--- src/rtl/adder_pipe_pkg.sv ---
// Shared result type and limits for the transport-delay adder pipeline.
// ADDER_PIPE_OVF_EN adds a signed-overflow bit to the result payload.
package adder_pipe_pkg;

   localparam int MAX_LATENCY = 8;
   localparam int RES_WIDTH   = 4;

   typedef struct packed {
`ifdef ADDER_PIPE_OVF_EN
      logic                 ovf;
`endif
      logic                 co;
      logic [RES_WIDTH-1:0] sum;
   } adder_res_t;

endpackage

--- src/rtl/adder_pipe_stage.sv ---
// One valid+payload pipeline register; payload only moves with valid data,
// so an emptied stage keeps its last result on the outputs.
module adder_pipe_stage
   import adder_pipe_pkg::*;
(
   input  logic       clk,
   input  logic       rst_n,
   input  logic       i_load,
   input  logic       i_valid,
   input  adder_res_t i_d,
   output logic       o_valid,
   output adder_res_t o_q
);

   logic       r_valid;
   adder_res_t r_q;

   always_ff @(posedge clk or negedge rst_n) begin
      if (!rst_n) begin
         r_valid <= 1'b0;
         r_q     <= '0;
      end else if (i_load) begin
         r_valid <= i_valid;
         if (i_valid) begin
            r_q <= i_d;
         end
      end
   end

   assign o_valid = r_valid;
   assign o_q     = r_q;

endmodule

--- src/rtl/adder_pipe_transport.sv ---
// Clocked adder with carry-in, LATENCY-deep bubble-collapsing valid/ready pipe.
// Optional ovf output when ADDER_PIPE_OVF_EN is defined.
module adder_pipe_transport
   import adder_pipe_pkg::*;
#(
   parameter int WIDTH   = 4,
   parameter int LATENCY = 3
) (
   input  logic             clk,
   input  logic             rst_n,
   input  logic [WIDTH-1:0] a,
   input  logic [WIDTH-1:0] b,
   input  logic             ci,
   input  logic             in_valid,
   output logic             in_ready,
   output logic [WIDTH-1:0] sum,
   output logic             co,
`ifdef ADDER_PIPE_OVF_EN
   output logic             ovf,
`endif
   output logic             out_valid,
   input  logic             out_ready
);

   if (LATENCY < 1 || LATENCY > MAX_LATENCY) begin : g_bad_latency
      $fatal(1, "adder_pipe_transport: LATENCY must be 1..%0d", MAX_LATENCY);
   end
   if (WIDTH != RES_WIDTH) begin : g_bad_width
      $fatal(1, "adder_pipe_transport: WIDTH must equal %0d", RES_WIDTH);
   end

   logic [WIDTH:0]     w_add;
   adder_res_t         w_res;
   logic [LATENCY-1:0] w_v;
   logic [LATENCY-1:0] w_adv;
   adder_res_t         w_q [LATENCY];

   assign w_add = {1'b0, a} + {1'b0, b} + {{WIDTH{1'b0}}, ci};

   always_comb begin
      w_res     = '0;
      w_res.co  = w_add[WIDTH];
      w_res.sum = w_add[WIDTH-1:0];
`ifdef ADDER_PIPE_OVF_EN
      w_res.ovf = (a[WIDTH-1] == b[WIDTH-1]) &&
                  (w_add[WIDTH-1] != a[WIDTH-1]);
`endif
   end

   // A stage advances when empty or when its successor takes its result.
   always_comb begin
      w_adv = '0;
      w_adv[LATENCY-1] = !w_v[LATENCY-1] || out_ready;
      for (int k = LATENCY - 2; k >= 0; k--) begin
         w_adv[k] = !w_v[k] || w_adv[k+1];
      end
   end

   for (genvar k = 0; k < LATENCY; k++) begin : g_stage
      logic       w_in_v;
      adder_res_t w_in_d;

      if (k == 0) begin : g_first
         assign w_in_v = in_valid;
         assign w_in_d = w_res;
      end else begin : g_next
         assign w_in_v = w_v[k-1];
         assign w_in_d = w_q[k-1];
      end

      adder_pipe_stage u_stage (
         .clk     (clk),
         .rst_n   (rst_n),
         .i_load  (w_adv[k]),
         .i_valid (w_in_v),
         .i_d     (w_in_d),
         .o_valid (w_v[k]),
         .o_q     (w_q[k])
      );
   end

   assign in_ready  = w_adv[0];
   assign out_valid = w_v[LATENCY-1];
   assign sum       = w_q[LATENCY-1].sum;
   assign co        = w_q[LATENCY-1].co;
`ifdef ADDER_PIPE_OVF_EN
   assign ovf       = w_q[LATENCY-1].ovf;
`endif

endmodule

--- config.mk ---
export PLATFORM = ihp-sg13g2
export DESIGN_NAME = adder_pipe_transport
export DESIGN_NICKNAME = d
export VERILOG_FILES = /design/src/rtl/adder_pipe_pkg.sv /design/src/rtl/adder_pipe_stage.sv /design/src/rtl/adder_pipe_transport.sv
export SDC_FILE = /design/constraint.sdc
export NUM_CORES = 1
export LEC_CHECK = 0
export BUFFER_PORTS_ARGS = -buffer_cell sg13g2_buf_2
export CELL_PAD_IN_SITES_DETAIL_PLACEMENT = 2
export CELL_PAD_IN_SITES_GLOBAL_PLACEMENT = 2
export CORE_MARGIN = 20
export CORE_UTILIZATION = 36
export DETAILED_ROUTE_END_ITERATION = 6
export PLACE_DENSITY = 0.85
export SYNTH_ARGS = -nofsm -noshare
export SYNTH_HDL_FRONTEND = slang
export SYNTH_SLANG_ARGS = --single-unit
--- constraint.sdc ---
create_clock -name clk -period 1.32 [get_ports clk]
set_input_delay 0.264 -clock clk [delete_from_list [all_inputs] [get_ports clk]]
set_output_delay 0.264 -clock clk [all_outputs]
set_load 0.03 [all_outputs]
### Yosys cells after proc, flatten, opt, wreduce, memory -nomap -nowiden

Index checks and enable logic that the tools add are counted.

| storage, ports and cells | value |
|---|---|
| output and inout port bits | 7 |
| word-level logic and storage cells | 20 |
| bits of input ports | 13 |
| register bits after elaboration | 18 |

| cells by class | value |
|---|---|
| add/subtract/negate cells | 2 |
| reductions and logical operators | 9 |

Operator list:

| cell | number |
|---|---|
| AND reduction 2 bit | 3 |
| adder 4 x 4 -> 5 bit | 1 |
| adder 5 x 1 -> 5 bit | 1 |
| logical NOT 1 bit | 3 |
| logical OR 1 bit | 3 |

### Depth between registers and ports, before layout

Gate-level depths: netlist of the first run.

| depth | value |
|---|---|
| depth after elaboration | 5 |
| gate-level depth with buffers | 5 |
| depth with buffers taken out | 5 |

### Modules after synthesis

From an unflattened synthesis of the first run, not the netlist that was laid out.

| unflattened totals | value |
|---|---|
| cell total of the unflattened synthesis | 67 |
| area, all modules | 1504.1 µm² |

Modules (own cells, without submodules):

| module | area each (µm²) | seq. area each (µm²) | cells each | instances |
|---|---|---|---|---|
| adder_pipe_stage | 410.1 | 293.9 | 14 | 3 |
| adder_pipe_transport | 273.9 | 0.0 | 25 | 1 |

### Worst setup path after synthesis of the first run

OpenSTA, ideal clock, no wires.

| path | value |
|---|---|
| path type | register to register |
| from | register g_stage[2].u_stage.r_valid |
| to | register g_stage[0].u_stage.r_q (netlist bit g_stage[0].u_stage.o_q[4]) |
| setup time | 132 ps |
| arrival time | 925 ps |
| period minus slack after synthesis | 1057 ps |
| path slack | 263 ps |
| path buffers | 0 |
| stages on the path, launching flop included | 6 |
| data required time | 1188 ps |
| path through | dfrbpq_1 -> nand3b_1 -> or2_1 -> and2_1 -> nand3_1 -> nand4_1 |

| between the ends | value |
|---|---|
| longest elaborated chain between the ends | 5 |

RTL lines:

| element | line | text |
|---|---|---|
| start: declaration | adder_pipe_stage.sv:15 | `logic r_valid;` |
| start signal: assignment | adder_pipe_stage.sv:23 | `r_valid <= i_valid;` |
| logical NOT 1 bit | adder_pipe_transport.sv:53 | `w_adv[LATENCY-1] = !w_v[LATENCY-1] \|\| out_ready;` |
| logical OR 1 bit | adder_pipe_transport.sv:53 |  |
| logical OR 1 bit (2 in a row) | adder_pipe_transport.sv:55 | `w_adv[k] = !w_v[k] \|\| w_adv[k+1];` |
| net in_ready | adder_pipe_transport.sv:15 | `output logic in_ready,` |
| AND reduction 2 bit (no line) | -- |  |
| end signal: assignment | adder_pipe_stage.sv:25 | `r_q <= i_d;` |
| end: declaration | adder_pipe_stage.sv:16 | `adder_res_t r_q;` |

The timed path passes the listed nets, and every way through them passes these cells.
A chain may end at the register's enable or synchronous reset.

### Final worst setup path of the first run

| path | value |
|---|---|
| from | register g_stage[1].u_stage.r_valid |
| to | output in_ready |

| between the ends | value |
|---|---|
| longest elaborated chain between the ends | 3 |

RTL lines:

| element | line |
|---|---|
| start: declaration | adder_pipe_stage.sv:15 |
| start signal: assignment | adder_pipe_stage.sv:23 |
| logical NOT 1 bit | adder_pipe_transport.sv:55 |
| logical OR 1 bit (2 in a row) | adder_pipe_transport.sv:55 |
| end: declaration | adder_pipe_transport.sv:15 |

Every way passes these cells.

==> results of run 1 <==
final cells by class:
cell class                      count  area, um2  share of cell area (%)
Clock buffer                        5       45.4                    2.55
Clock inverter                      2       10.9                   0.612
Inverter                            1       5.44                   0.306
Multi-Input combinational cell     56        640                    36.0
Timing Repair Buffer               22        194                    10.9
Sequential cell                    18        882                    49.6
per-stage QoR:
| step | std cells | total power, W |
|---|---|---|
| global route | 104 | 0.00156 |
| global placement | 97 | 0.00131 |
| floorplan | 75 | 0.00120 |
| CTS | 104 | 0.00151 |
| detailed placement | 97 | 0.00132 |
| finish | 104 | 0.00149 |
worst register-to-register path, stage by stage (launching register included):
cell and delay [ps]:
dfrbpq_1 210, nand3b_1 160, or2_1 160, and2_1 140, nand4_1 70, nand4_1 110
cell usage in the layout (no fill, tap or decap), types with 2 or more instances in the layout:
master	count
dfrbpq_1	18
a21oi_1	4
nand2_1	8
nand2b_1	4
buf_2	24
xor2_1	2
o21ai_1	3
buf_1	3
or2_1	2
mux2_1	11
nor2_1	6
nand3b_1	2
inv_1	3
nand4_1	5
xnor2_1	5
where the power goes:
part           internal (W)  switching, W  total (W)
clock network     0.0000797      0.000112   0.000192
logic              0.000148      0.000157   0.000305
registers          0.000942     0.0000512   0.000993
total               0.00117      0.000321    0.00149
cells by family (layout without fill, tap and decap cells):
logic type / count (synthesis) / in the layout
and+or+nand+nor: 31 / 31
DFF: 18 / 18
AOI/OAI and AO/OA: 7 / 7
buffers and inverters: 1 / 30
xor gates and xnor gates: 7 / 7
muxes: 11 / 11
state kept, by name, summed over array words and instances, names as in the netlist:
signal                   cells
g_stage.u_stage.o_q         15
g_stage.u_stage.o_valid      3
per-layer routing:
layer | vias up | share of wire [%]
Metal5 | - | 0
Metal4 | 0 | 0
Metal3 | 0 | 38
Metal2 | 227 | 62
Metal1 | 331 | -
worst paths after layout:
path	cells after the start	start	end	slack, ps
max	3	g_stage[1].u_stage.o_valid$_DFFE_PN0P_	in_ready	220
min	2	in_valid	g_stage[0].u_stage.o_valid$_DFFE_PN0P_	250
max reg2reg	5	g_stage[1].u_stage.o_valid$_DFFE_PN0P_	g_stage[0].u_stage.o_q[4]$_DFFE_PN0P_	340
min reg2reg	2	g_stage[0].u_stage.o_q[0]$_DFFE_PN0P_	g_stage[0].u_stage.o_q[0]$_DFFE_PN0P_	300
max in group asynchronous	2	rst_n	g_stage[2].u_stage.o_q[4]$_DFFE_PN0P_	770
min in group asynchronous	1	rst_n	g_stage[0].u_stage.o_valid$_DFFE_PN0P_	270
==> key figures, run 1 <==
Status
  • Status: completed

Logic synthesis
  • XOR/XNOR Fraction of Synth Area: 6.65%
  • Synthesized-area fraction occupied by and/or/nand/nor cells: 18.1%
  • Combinational family with the most area after synthesis: simple AND/OR/NAND/NOR gates
  • Post-synthesis register bit count: 18
  • Cell area after synthesis: 1530 um2
  • Yosys top cell by area: dfrbpq_1
  • Synth warn: 1
  • Top-area cell type share of the netlist area: 57.7%
  • Multiplexer share of the synthesized area: 13.1%
  • Count of unique library cells instantiated by Yosys: 17
  • Seq/Total Area, Yosys: 57.7%
  • Net Count, Synth: 88
  • Commonest cells in the netlist: 18 x dfrbpq_1, 11 x mux2_1, 8 x nand2_1, 6 x nor2_1
  • Dominant synthesized flop cell: dfrbpq_1
  • Post-synthesis cell count: 75
  • Mean area per synthesized cell: 20.4 um2
  • Area contributors post-synth: dfrbpq_1 58%, mux2_1 13%, xnor2_1 4.8%, nand2_1 3.8%, nand4_1 3.6%
  • Compound-cell area share of the yosys netlist: 4.16%
  • Most frequent cell after synthesis: dfrbpq_1

STA
  • Fmax: 910 MHz
  • Max-fanout violation count: 0
  • Tmin final: 1100 ps
  • Setup violations, final: 0
  • RSZ-0062 raised after global routing: no
  • Slew HR: 91.2%
  • Clock Skew: 3.52 ps
  • Final Hold Viols: 0
  • Worst slew pin tran: 220 ps
  • Final period utilization: 83.3%
  • Worst setup margin: 221 ps
  • Hold Slack: 251 ps
  • Pins Over Slew Limit: 0
  • Final TNS setup: 0 ps

Global routing
  • Pin count of the biggest net entering global routing: 9
  • Initial antenna violation count: 0
  • Metal3 usage: 4.81%
  • First-pass GRT wire length: 4.21 mm
  • Top Usage Layer GRT: Metal2
  • Vias in the first global route: 662
  • Remaining Overflow, GRT: 0
  • GRT Util Overall: 3.62%
  • GR Metal2 Demand/Resource: 10.4%
  • Metal4 GRT Util: 0%

Drt
  • Via Count: 558
  • Number of remaining DRC errors: 0
  • Total Routed Length: 2.54 mm
  • Antenna viol nets, final: 0
  • Via density: 5.37
  • Metal2 wire length: 1.58 mm
  • First-iteration detailed-routing DRC count: 9
  • Drt wl/cell: 24.4 um
  • Metal3 Wirelength: 959 um
  • Wire length on Metal4: 0 um
  • Router iterations before antenna repair: 3

CTS
  • # clock sinks: 18
  • Post-CTS Setup Repair Bufs: 0
  • Clock Tree Buf Depth: 2
  • Insertion delay to the later sink of the worst-skew pair: 180 ps
  • CTS H-tree lvls: 2
  • CTS tree: done
  • Post-CTS Resized: 0
  • Reg clk slew, reported paths: 50 ps
  • Cts bufs inserted: 5
  • CTS hold repair buffers: 0
  • Root Buffer: buf_2

Setup path
  • Crit Path Max Fanout: 4
  • CP Cell Sequence: nand3b_1 -> or2_1 -> buf_2
  • Critical path's top delay family: simple AND/OR/NAND/NOR gates
  • CP bufs+invs: 1
  • Critical path required time: 1060 ps
  • Crit path DAT: 840 ps
  • Worst path slowest cell: dfrbpq_1
  • Setup Crit Path Kind: flip-flop to output pin
  • Type of destination of the critical path: output pin
  • CP peak stage delay: 210 ps
  • Startpoint types: flip-flop

Place
  • DP Area: 1720 um2
  • Final Wtd Congestion: 0.527
  • Port bufs: 19
  • Pre-CTS WS: 194 ps
  • DP HPWL: 2.18 mm

Pwr
  • Pleak: 137 nW
  • VDD IR max: 1.25 mV
  • Power density cells: 838 nW/um2

Floorplanning
  • Tap Cells: 0
  • Total core area: 3920 um2
  • Die Area: 11100 um2
  • Row count: 16
  • Die height: 105 um
  • Initial core utilization: 39.0%
  • Boundary pin count: 20
  • DIE WIDTH: 105 um

Cells and area
  • Design area: 1780 um2
  • # diodes: 0
  • Final nets: 117
  • Synthesis-to-finish area growth: 16.4%
  • Share of cells above drive strength 1: 23.1%
  • FILL cells: 260
  • Final Util: 45.4%

Worst hold path
  • Worst hold-check path type: input port to flip-flop

Run
  • Max-Cap Viols: 0
(Power assumes the default switching activity.)
==> inputs of run 2 (changes only) <==
--- a/config.mk
+++ b/config.mk
@@ -5,11 +5,12 @@
 export SDC_FILE = /design/constraint.sdc
 export NUM_CORES = 1
 export LEC_CHECK = 0
+export ABC_AREA = 1
 export BUFFER_PORTS_ARGS = -buffer_cell sg13g2_buf_2
 export CELL_PAD_IN_SITES_DETAIL_PLACEMENT = 2
 export CELL_PAD_IN_SITES_GLOBAL_PLACEMENT = 2
 export CORE_MARGIN = 20
-export CORE_UTILIZATION = 36
+export CORE_UTILIZATION = 35
 export DETAILED_ROUTE_END_ITERATION = 6
 export PLACE_DENSITY = 0.85
 export SYNTH_ARGS = -nofsm -noshare
==> constraint.sdc (replaced) <==
create_clock -name clk -period 1.1 [get_ports clk]
set_input_delay 0.22 -clock clk [delete_from_list [all_inputs] [get_ports clk]]
set_output_delay 0.22 -clock clk [all_outputs]
set_load 0.03 [all_outputs]
==> key figures, run 2 <==
Setup path
  • Reg2reg start: g_stage[1].u_stage.o_valid$_DFFE_PN0P_
  • Setup Crit Path Kind: flip-flop to output pin
  • Crit Path Max Fanout: 3 (-1)
  • Critical path required time: 880 ps (-180 ps)
  • Critical Path Start: g_stage[2].u_stage.o_valid$_DFFE_PN0P_
  • Crit path DAT: 790 ps (-50 ps)
  • Reg-to-reg endpoint: g_stage[0].u_stage.o_q[4]$_DFFE_PN0P_
  • Startpoint types: flip-flop
  • Type of destination of the critical path: output pin
  • Internal reg-to-reg setup slack: 260 ps (-80 ps)
  • Reg2reg path depth: 8 (+3)

Floorplanning
  • DIE WIDTH: 106 um (+0.50%)
  • Die height: 106 um (+0.50%)
  • Tap Cells: 0 (unchanged)
  • Total core area: 3950 um2 (+0.74%)
  • Initial core utilization: 38.2% (-0.75 points)
  • Die Area: 11200 um2 (+1.0%)
  • Boundary pin count: 20 (unchanged)
  • Row count: 16 (unchanged)

Logic synthesis
  • Area contributors post-synth: dfrbpq_1 58%, nand2_1 6.7%, mux2_1 4.8%, nand2_2 4.3%, o21ai_1 3.6%
  • Top-area cell type share of the netlist area: 58.4% (+0.70 points)
  • Post-synthesis cell count: 84 (+12%)
  • Mean area per synthesized cell: 18.0 um2 (-12%)
  • Post-synthesis register bit count: 18 (unchanged)
  • Count of unique library cells instantiated by Yosys: 17 (unchanged)
  • Most frequent cell after synthesis: dfrbpq_1
  • Net Count, Synth: 97 (+10%)
  • Synth warn: 1 (unchanged)
  • Seq/Total Area, Yosys: 58.4% (+0.70 points)
  • Cell area after synthesis: 1510 um2 (-1.2%)
  • Yosys top cell by area: dfrbpq_1
  • Dominant synthesized flop cell: dfrbpq_1
  • Commonest cells in the netlist: 18 x dfrbpq_1, 14 x nand2_1, 9 x inv_1, 6 x nand2_2, 6 x o21ai_1

Drt
  • Wire length on Metal4: 0 um (unchanged)
  • Via density: 5.09 (-5.2%)
  • Drt wl/cell: 22.5 um (-7.9%)
  • Metal3 Wirelength: 1.16 mm (+21%)
  • Router iterations before antenna repair: 3 (unchanged)
  • Metal2 wire length: 1.41 mm (-11%)
  • Number of remaining DRC errors: 0 (unchanged)
  • Antenna viol nets, final: 0 (unchanged)
  • Via Count: 580 (+3.9%)
  • Total Routed Length: 2.57 mm (+0.98%)
  • First-iteration detailed-routing DRC count: 11 (+2)

STA
  • Tmin final: 1010 ps
  • Pins Over Slew Limit: 0 (unchanged)
  • Hold Slack: 215 ps (-35.5 ps)
  • Slew HR: 93.4% (+2.2 points)
  • Fmax: 994 MHz
  • Clock Skew: 4.11 ps (+0.585 ps)
  • Worst slew pin tran: 165 ps (-55.5 ps)
  • Max-fanout violation count: 0 (unchanged)
  • Final TNS setup: 0 ps (unchanged)
  • Setup violations, final: 0 (unchanged)
  • Final period utilization: 91.4%
  • Final Hold Viols: 0 (unchanged)

Worst hold path
  • Worst hold-check path type: input port to flip-flop
  • Hold Path Origin: in_valid
  • Hold path endpoint: g_stage[0].u_stage.o_valid$_DFFE_PN0P_
  • Hold-critical path depth: 3 (+1)

Place
  • Final Wtd Congestion: 0.500 (-5.1%)
  • DP HPWL: 2.13 mm (-2.4%)
  • Port bufs: 19 (unchanged)

Global routing
  • Remaining Overflow, GRT: 0 (unchanged)
  • Initial antenna violation count: 0 (unchanged)
  • First-pass GRT wire length: 4.19 mm (-0.52%)
  • GRT Util Overall: 3.67% (+0.053 points)
  • Pin count of the biggest net entering global routing: 9 (unchanged)
  • Vias in the first global route: 655 (-1.1%)

CTS
  • Insertion delay to the later sink of the worst-skew pair: 190 ps (about the same)
  • Clock Tree Buf Depth: 2 (unchanged)
  • Reg clk slew, reported paths: 50 ps (about the same)
  • Cts bufs inserted: 5 (unchanged)
  • Root Buffer: buf_2
  • CTS tree: done
  • # clock sinks: 18 (unchanged)
  • CTS hold repair buffers: 0 (unchanged)
  • CTS H-tree lvls: 2 (unchanged)

Pwr
  • Int Power: 0.00130 W (+11%)
  • VDD IR max: 2.93 mV (+140%)
  • Reg power frac: 66.8% (+0.2 points)
  • Sw frac: 22.3% (+0.77 points)
  • Comb pwr share: 19.0% (-1.5 points)
  • Pwr Total: 0.00167 W (+12%)
  • Pleak: 140 nW (+2.2%)
  • Clock power share: 14.2% (+1.3 points)
  • Switching pwr: 0.000373 W (+16%)
  • Power density cells: 942 nW/um2 (+12%)

Cells and area
  • Final nets: 127 (+8.5%)
  • # diodes: 0 (unchanged)
  • Most frequent cells in the layout: 24 x buf_2, 17 x dfrbpq_1, 14 x nand2_1
  • Final Util: 45.0% (-0.38 points)
  • FILL cells: 264 (+1.5%)
  • Synthesis-to-finish area growth: 17.7%
  • Share of cells above drive strength 1: 36.0% (+13 points)
  • Max FFs per register: 15 (unchanged)
  • Commonest non-fill, non-tap cell in the layout: buf_2

Status
  • Status: completed

Run
  • Max-Cap Viols: 0 (unchanged)
[run 2: cell count changes in the layout (fill, tap and decap cells not counted), sizes merged, moves of 3 or more]
cell    change
nand4       -5
nand2b      -3
o21ai       +3
nand2      +12
mux2        -7
inv        +11
[run 2: metal layers]
layer	vias up	part of all wire [%]	GRT usage, %
Metal5	-	0	0
Metal2	242	55	9.77
Metal4	0	0	0
Metal1	338	-	-
Metal3	0	45	5.49
[run 2: stage by stage]
stage	std cells	worst slack [ps]	cell area, um2
after CTS	113	31.1	1760
after global placement	106	156	1710
after global routing	114	-2.80	1780
final	114	94.3	1780
after detailed placement	106	111	1710
after floorplan	84	257	1510
[run 2: timing repair]
action	CTS	global route
setup buffers	0	1
endpoints found under the hold margin	0	0
gates resized for setup	0	2
setup endpoints to repair	0	1
[run 2: power groups by stage]
stage	Clock [W]	Combinational, W	Sequential, W
after global routing	0.000272	0.000353	0.00113
after CTS	0.000249	0.000325	0.00112
final	0.000237	0.000318	0.00112
after global placement	0	0.000306	0.00113
after detailed placement	0	0.000325	0.00113
after floorplan	0	0.000143	0.00118
[run 2: layout make-up]
cell class / instances / area, um2 / share of cell area, %
sequential: 18 / 884 / 49.7
multi-input combinational: 54 / 557 / 31.4
timing repair buffer: 23 / 209 / 11.7
inverter: 12 / 70.8 / 3.98
clock buffer: 5 / 45.4 / 2.55
clock inverter: 2 / 10.9 / 0.613
[run 2: how the worst max path moves through the flow]
stage / end / slack, ps / cells after the start
2_1_floorplan: in_ready / 260 / 5
3_3_place_gp: in_ready / 160 / 7
3_5_place_dp: in_ready / 110 / 7
4_1_cts: in_ready / 30 / 6
5_1_grt: in_ready / -3 / 6
6_report: in_ready / 90 / 6
[run 2: worst max-delay path, stage by stage (launching register included)]
cell and delay (ps):
dfrbpq_1 200, nand2b_2 60, nor2_2 60, inv_2 50, nor2_2 70, inv_1 50
buf_4 90
[run 2: cells by family (layout without fill, tap and decap cells)]
logic type,count (synthesis),count (layout),share of synthesized area [%]
and+or+nand+nor,32,32,18.6
DFF,18,18,58.4
AOI/OAI and AO/OA,12,12,7.69
buffers and inverters,12,42,4.69
xor gates and xnor gates,6,6,5.77
muxes,4,4,4.81
==> inputs of run 3 (changes only) <==
--- a/config.mk
+++ b/config.mk
@@ -10,9 +10,11 @@
 export CELL_PAD_IN_SITES_DETAIL_PLACEMENT = 2
 export CELL_PAD_IN_SITES_GLOBAL_PLACEMENT = 2
 export CORE_MARGIN = 20
-export CORE_UTILIZATION = 35
+export CORE_UTILIZATION = 34
+export CTS_CLUSTER_SIZE = 8
 export DETAILED_ROUTE_END_ITERATION = 6
 export PLACE_DENSITY = 0.85
 export SYNTH_ARGS = -nofsm -noshare
 export SYNTH_HDL_FRONTEND = slang
+export SYNTH_HIERARCHICAL = 1
 export SYNTH_SLANG_ARGS = --single-unit
==> key figures, run 3 <==
Drt
  • Drt wl/cell: 20.5 um (-8.9%)
  • Antenna viol nets, final: 0 (unchanged)
  • Via Count: 707 (+22%)
  • Metal3 Wirelength: 1.24 mm (+7.1%)
  • Router iterations before antenna repair: 4 (+1)
  • Wire length on Metal4: 18 um (+18 um)
  • First-iteration detailed-routing DRC count: 31 (+20)
  • Number of remaining DRC errors: 0 (unchanged)
  • Via density: 5.28 (+3.7%)
  • Metal2 wire length: 1.49 mm (+5.8%)
  • Total Routed Length: 2.75 mm (+7.1%)

Setup path
  • Type of destination of the critical path: output pin
  • CP Cell Sequence: nand3_1 -> nand2b_2 -> buf_2
  • Critical path's top delay family: simple AND/OR/NAND/NOR gates
  • Crit Path Max Fanout: 6 (+3)
  • CP peak stage delay: 220 ps (+20 ps)
  • Worst path slowest cell: dfrbpq_2
  • Setup Crit Path Kind: flip-flop to output pin
  • CP bufs+invs: 1 (-2)
  • Startpoint types: flip-flop
  • Crit path DAT: 780 ps (about the same)
  • Critical path required time: 880 ps (about the same)

Status
  • Status: completed

STA
  • Max-fanout violation count: 0 (unchanged)
  • Final period utilization: 91.3% (-0.12 points)
  • Slew HR: 90.9% (-2.5 points)
  • Worst setup margin: 95.7 ps (+1.35 ps)
  • Worst slew pin tran: 229 ps (+63.8 ps)
  • Clock Skew: 3.65 ps (-0.461 ps)
  • Final TNS setup: 0 ps (unchanged)
  • Pins Over Slew Limit: 0 (unchanged)
  • Final Hold Viols: 0 (unchanged)
  • Tmin final: 1000 ps (-1.35 ps)
  • RSZ-0062 raised after global routing: no
  • Setup violations, final: 0 (unchanged)
  • Fmax: 996 MHz (+0.13%)

Pwr
  • Reg power frac: 66.7% (about the same)
  • VDD IR max: 3.26 mV (+11%)
  • Switching pwr: 0.000404 W (+8.5%)
  • Pleak: 156 nW (+11%)
  • Comb pwr share: 19.6% (+0.6 points)
  • Int Power: 0.00132 W (+1.5%)
  • Clock power share: 13.8% (-0.4 points)
  • Power density cells: 917 nW/um2 (-2.6%)
  • Sw frac: 23.5% (+1.2 points)

Logic synthesis
  • Most frequent cell after synthesis: nand2_1
  • Synth warn: 6 (+5)
  • Area contributors post-synth: dfrbpq_1 56%, nand2_1 18%, nand3_1 9.7%, xor2_1 4.6%, nand2_2 4.1%
  • Cell area after synthesis: 1580 um2 (+4.8%)
  • Post-synthesis register bit count: 18 (unchanged)
  • Post-synthesis cell count: 100 (+19%)
  • Seq/Total Area, Yosys: 55.7% (-2.7 points)
  • Commonest cells in the netlist: 40 x nand2_1, 18 x dfrbpq_1, 17 x nand3_1, 6 x nand2_2
  • Dominant synthesized flop cell: dfrbpq_1
  • Yosys top cell by area: dfrbpq_1
  • Net Count, Synth: 113 (+16%)
  • Mean area per synthesized cell: 15.8 um2 (-12%)
  • Count of unique library cells instantiated by Yosys: 12 (-5)
  • Top-area cell type share of the netlist area: 55.7% (-2.7 points)

CTS
  • Insertion delay to the later sink of the worst-skew pair: 190 ps (about the same)
  • Root Buffer: buf_2
  • CTS H-tree lvls: 2 (unchanged)
  • # clock sinks: 18 (unchanged)
  • Clock Tree Buf Depth: 2 (unchanged)
  • Cts bufs inserted: 5 (unchanged)
  • Reg clk slew, reported paths: 50 ps (about the same)
  • CTS tree: done

Cells and area
  • # diodes: 0 (unchanged)
  • Max FFs per register: 15 (unchanged)
  • Commonest non-fill, non-tap cell in the layout: nand2_1
  • Reg area: 885 um2 (+0.21%)
  • Synthesis-to-finish area growth: 18.8%
  • FILL cells: 310 (+17%)
  • Share of cells above drive strength 1: 26.9% (-9.1 points)
  • Design area: 1880 um2 (+5.8%)
  • Final nets: 147 (+16%)
  • Most frequent cells in the layout: 40 x nand2_1, 24 x buf_2, 17 x nand3_1
  • Area of the multi-input gates: 668 um2 (+20%)

Floorplanning
  • Die height: 108 um (+2.4%)
  • Boundary pin count: 20 (unchanged)
  • Initial core utilization: 36.4% (-1.9 points)
  • DIE WIDTH: 108 um (+2.4%)
  • Die Area: 11700 um2 (+4.9%)
  • Tap Cells: 0 (unchanged)
  • Row count: 17 (+1)
  • Total core area: 4350 um2 (+10%)

Global routing
  • GRT Util Overall: 3.63% (-0.044 points)
  • Initial antenna violation count: 0 (unchanged)
  • First-pass GRT wire length: 4.68 mm (+12%)
  • Pin count of the biggest net entering global routing: 9 (unchanged)
  • Vias in the first global route: 767 (+17%)
  • Remaining Overflow, GRT: 0 (unchanged)

Place
  • Final Wtd Congestion: 0.523 (+4.7%)
  • Port bufs: 19 (unchanged)
  • DP HPWL: 2.26 mm (+6.3%)
  • DP Area: 1790 um2 (+4.9%)
  • Pre-CTS WS: 68.8 ps (-42.6 ps)

Worst hold path
  • Worst hold-check path type: input port to async pin

Run
  • Max-Cap Viols: 0 (unchanged)
==> run 3: repair_timing <==
action	in CTS	in global routing
hold buffers	0	0
gates resized for setup	0	1
setup endpoints to repair	1	1
setup buffers	1	3
==> run 3: worst register-to-register path: stages (launching register included) <==
cell      delay (ps)
dfrbpq_2         220
nand3_1          110
nand2b_2         140
buf_1            100
buf_1            110
nand3_1           50
nand2_1           50
==> run 3: cells by family after synthesis <==
logic type                Yosys count  synth area share (%)
AOI/OAI and AO/OA                   4                  2.29
buffers and inverters               6                  2.41
DFF                                18                  55.7
xor gates and xnor gates            6                  5.50
and+or+nand+nor                    66                  34.1
==> run 3: area by class of cell <==
class	instances	share of cell area, %
Sequential cell	18	47.1
Timing Repair Buffer	27	12.3
Inverter	6	2.12
Clock buffer	5	2.41
Clock inverter	2	0.579
Multi-Input combinational cell	76	35.5
==> run 3: power groups by stage <==
stage,registers (W),clock network [W],logic [W]
finish,0.00115,0.000237,0.000337
detailed placement,0.00117,0,0.000334
global placement,0.00116,0,0.000323
CTS,0.00115,0.000245,0.000336
global route,0.00117,0.000279,0.000380
floorplan,0.00122,0,0.000140
==> run 3: per-stage QoR <==
| step | cells | hold WS, ps | total power [W] | utilization, % |
|---|---|---|---|---|
| after global placement | 123 | 270 | 0.00148 | 41.1 |
| after global routing | 134 | 195 | 0.00182 | 43.2 |
| after detailed placement | 123 | 279 | 0.00150 | 41.1 |
| after floorplan | 100 | 260 | 0.00136 | - |
| after CTS | 131 | 210 | 0.00174 | 42.6 |
| final | 134 | 216 | 0.00172 | 43.2 |
==> run 3: final timing paths <==
check | startpoint | endpoint | slack (ps) | depth (start not counted)
max | g_stage[1].u_stage/o_valid$_DFFE_PN0P_ | in_ready | 100 | 3
min | rst_n | g_stage[2].u_stage/o_q[0]$_DFFE_PN0P_ | 220 | 1
max reg2reg | g_stage[1].u_stage/o_valid$_DFFE_PN0P_ | g_stage[0].u_stage/o_q[1]$_DFFE_PN0P_ | 210 | 6
min reg2reg | g_stage[0].u_stage/o_q[2]$_DFFE_PN0P_ | g_stage[0].u_stage/o_q[2]$_DFFE_PN0P_ | 290 | 2
max in group asynchronous | rst_n | g_stage[1].u_stage/o_q[3]$_DFFE_PN0P_ | 590 | 2
min in group clk | in_valid | g_stage[0].u_stage/o_q[2]$_DFFE_PN0P_ | 240 | 3
==> run 3: per-layer routing <==
layer,part of all wire (%),GRT usage [%]
Metal2,54,9.14
Metal3,45,5.79
Metal4,0.66,0
Metal5,0,0
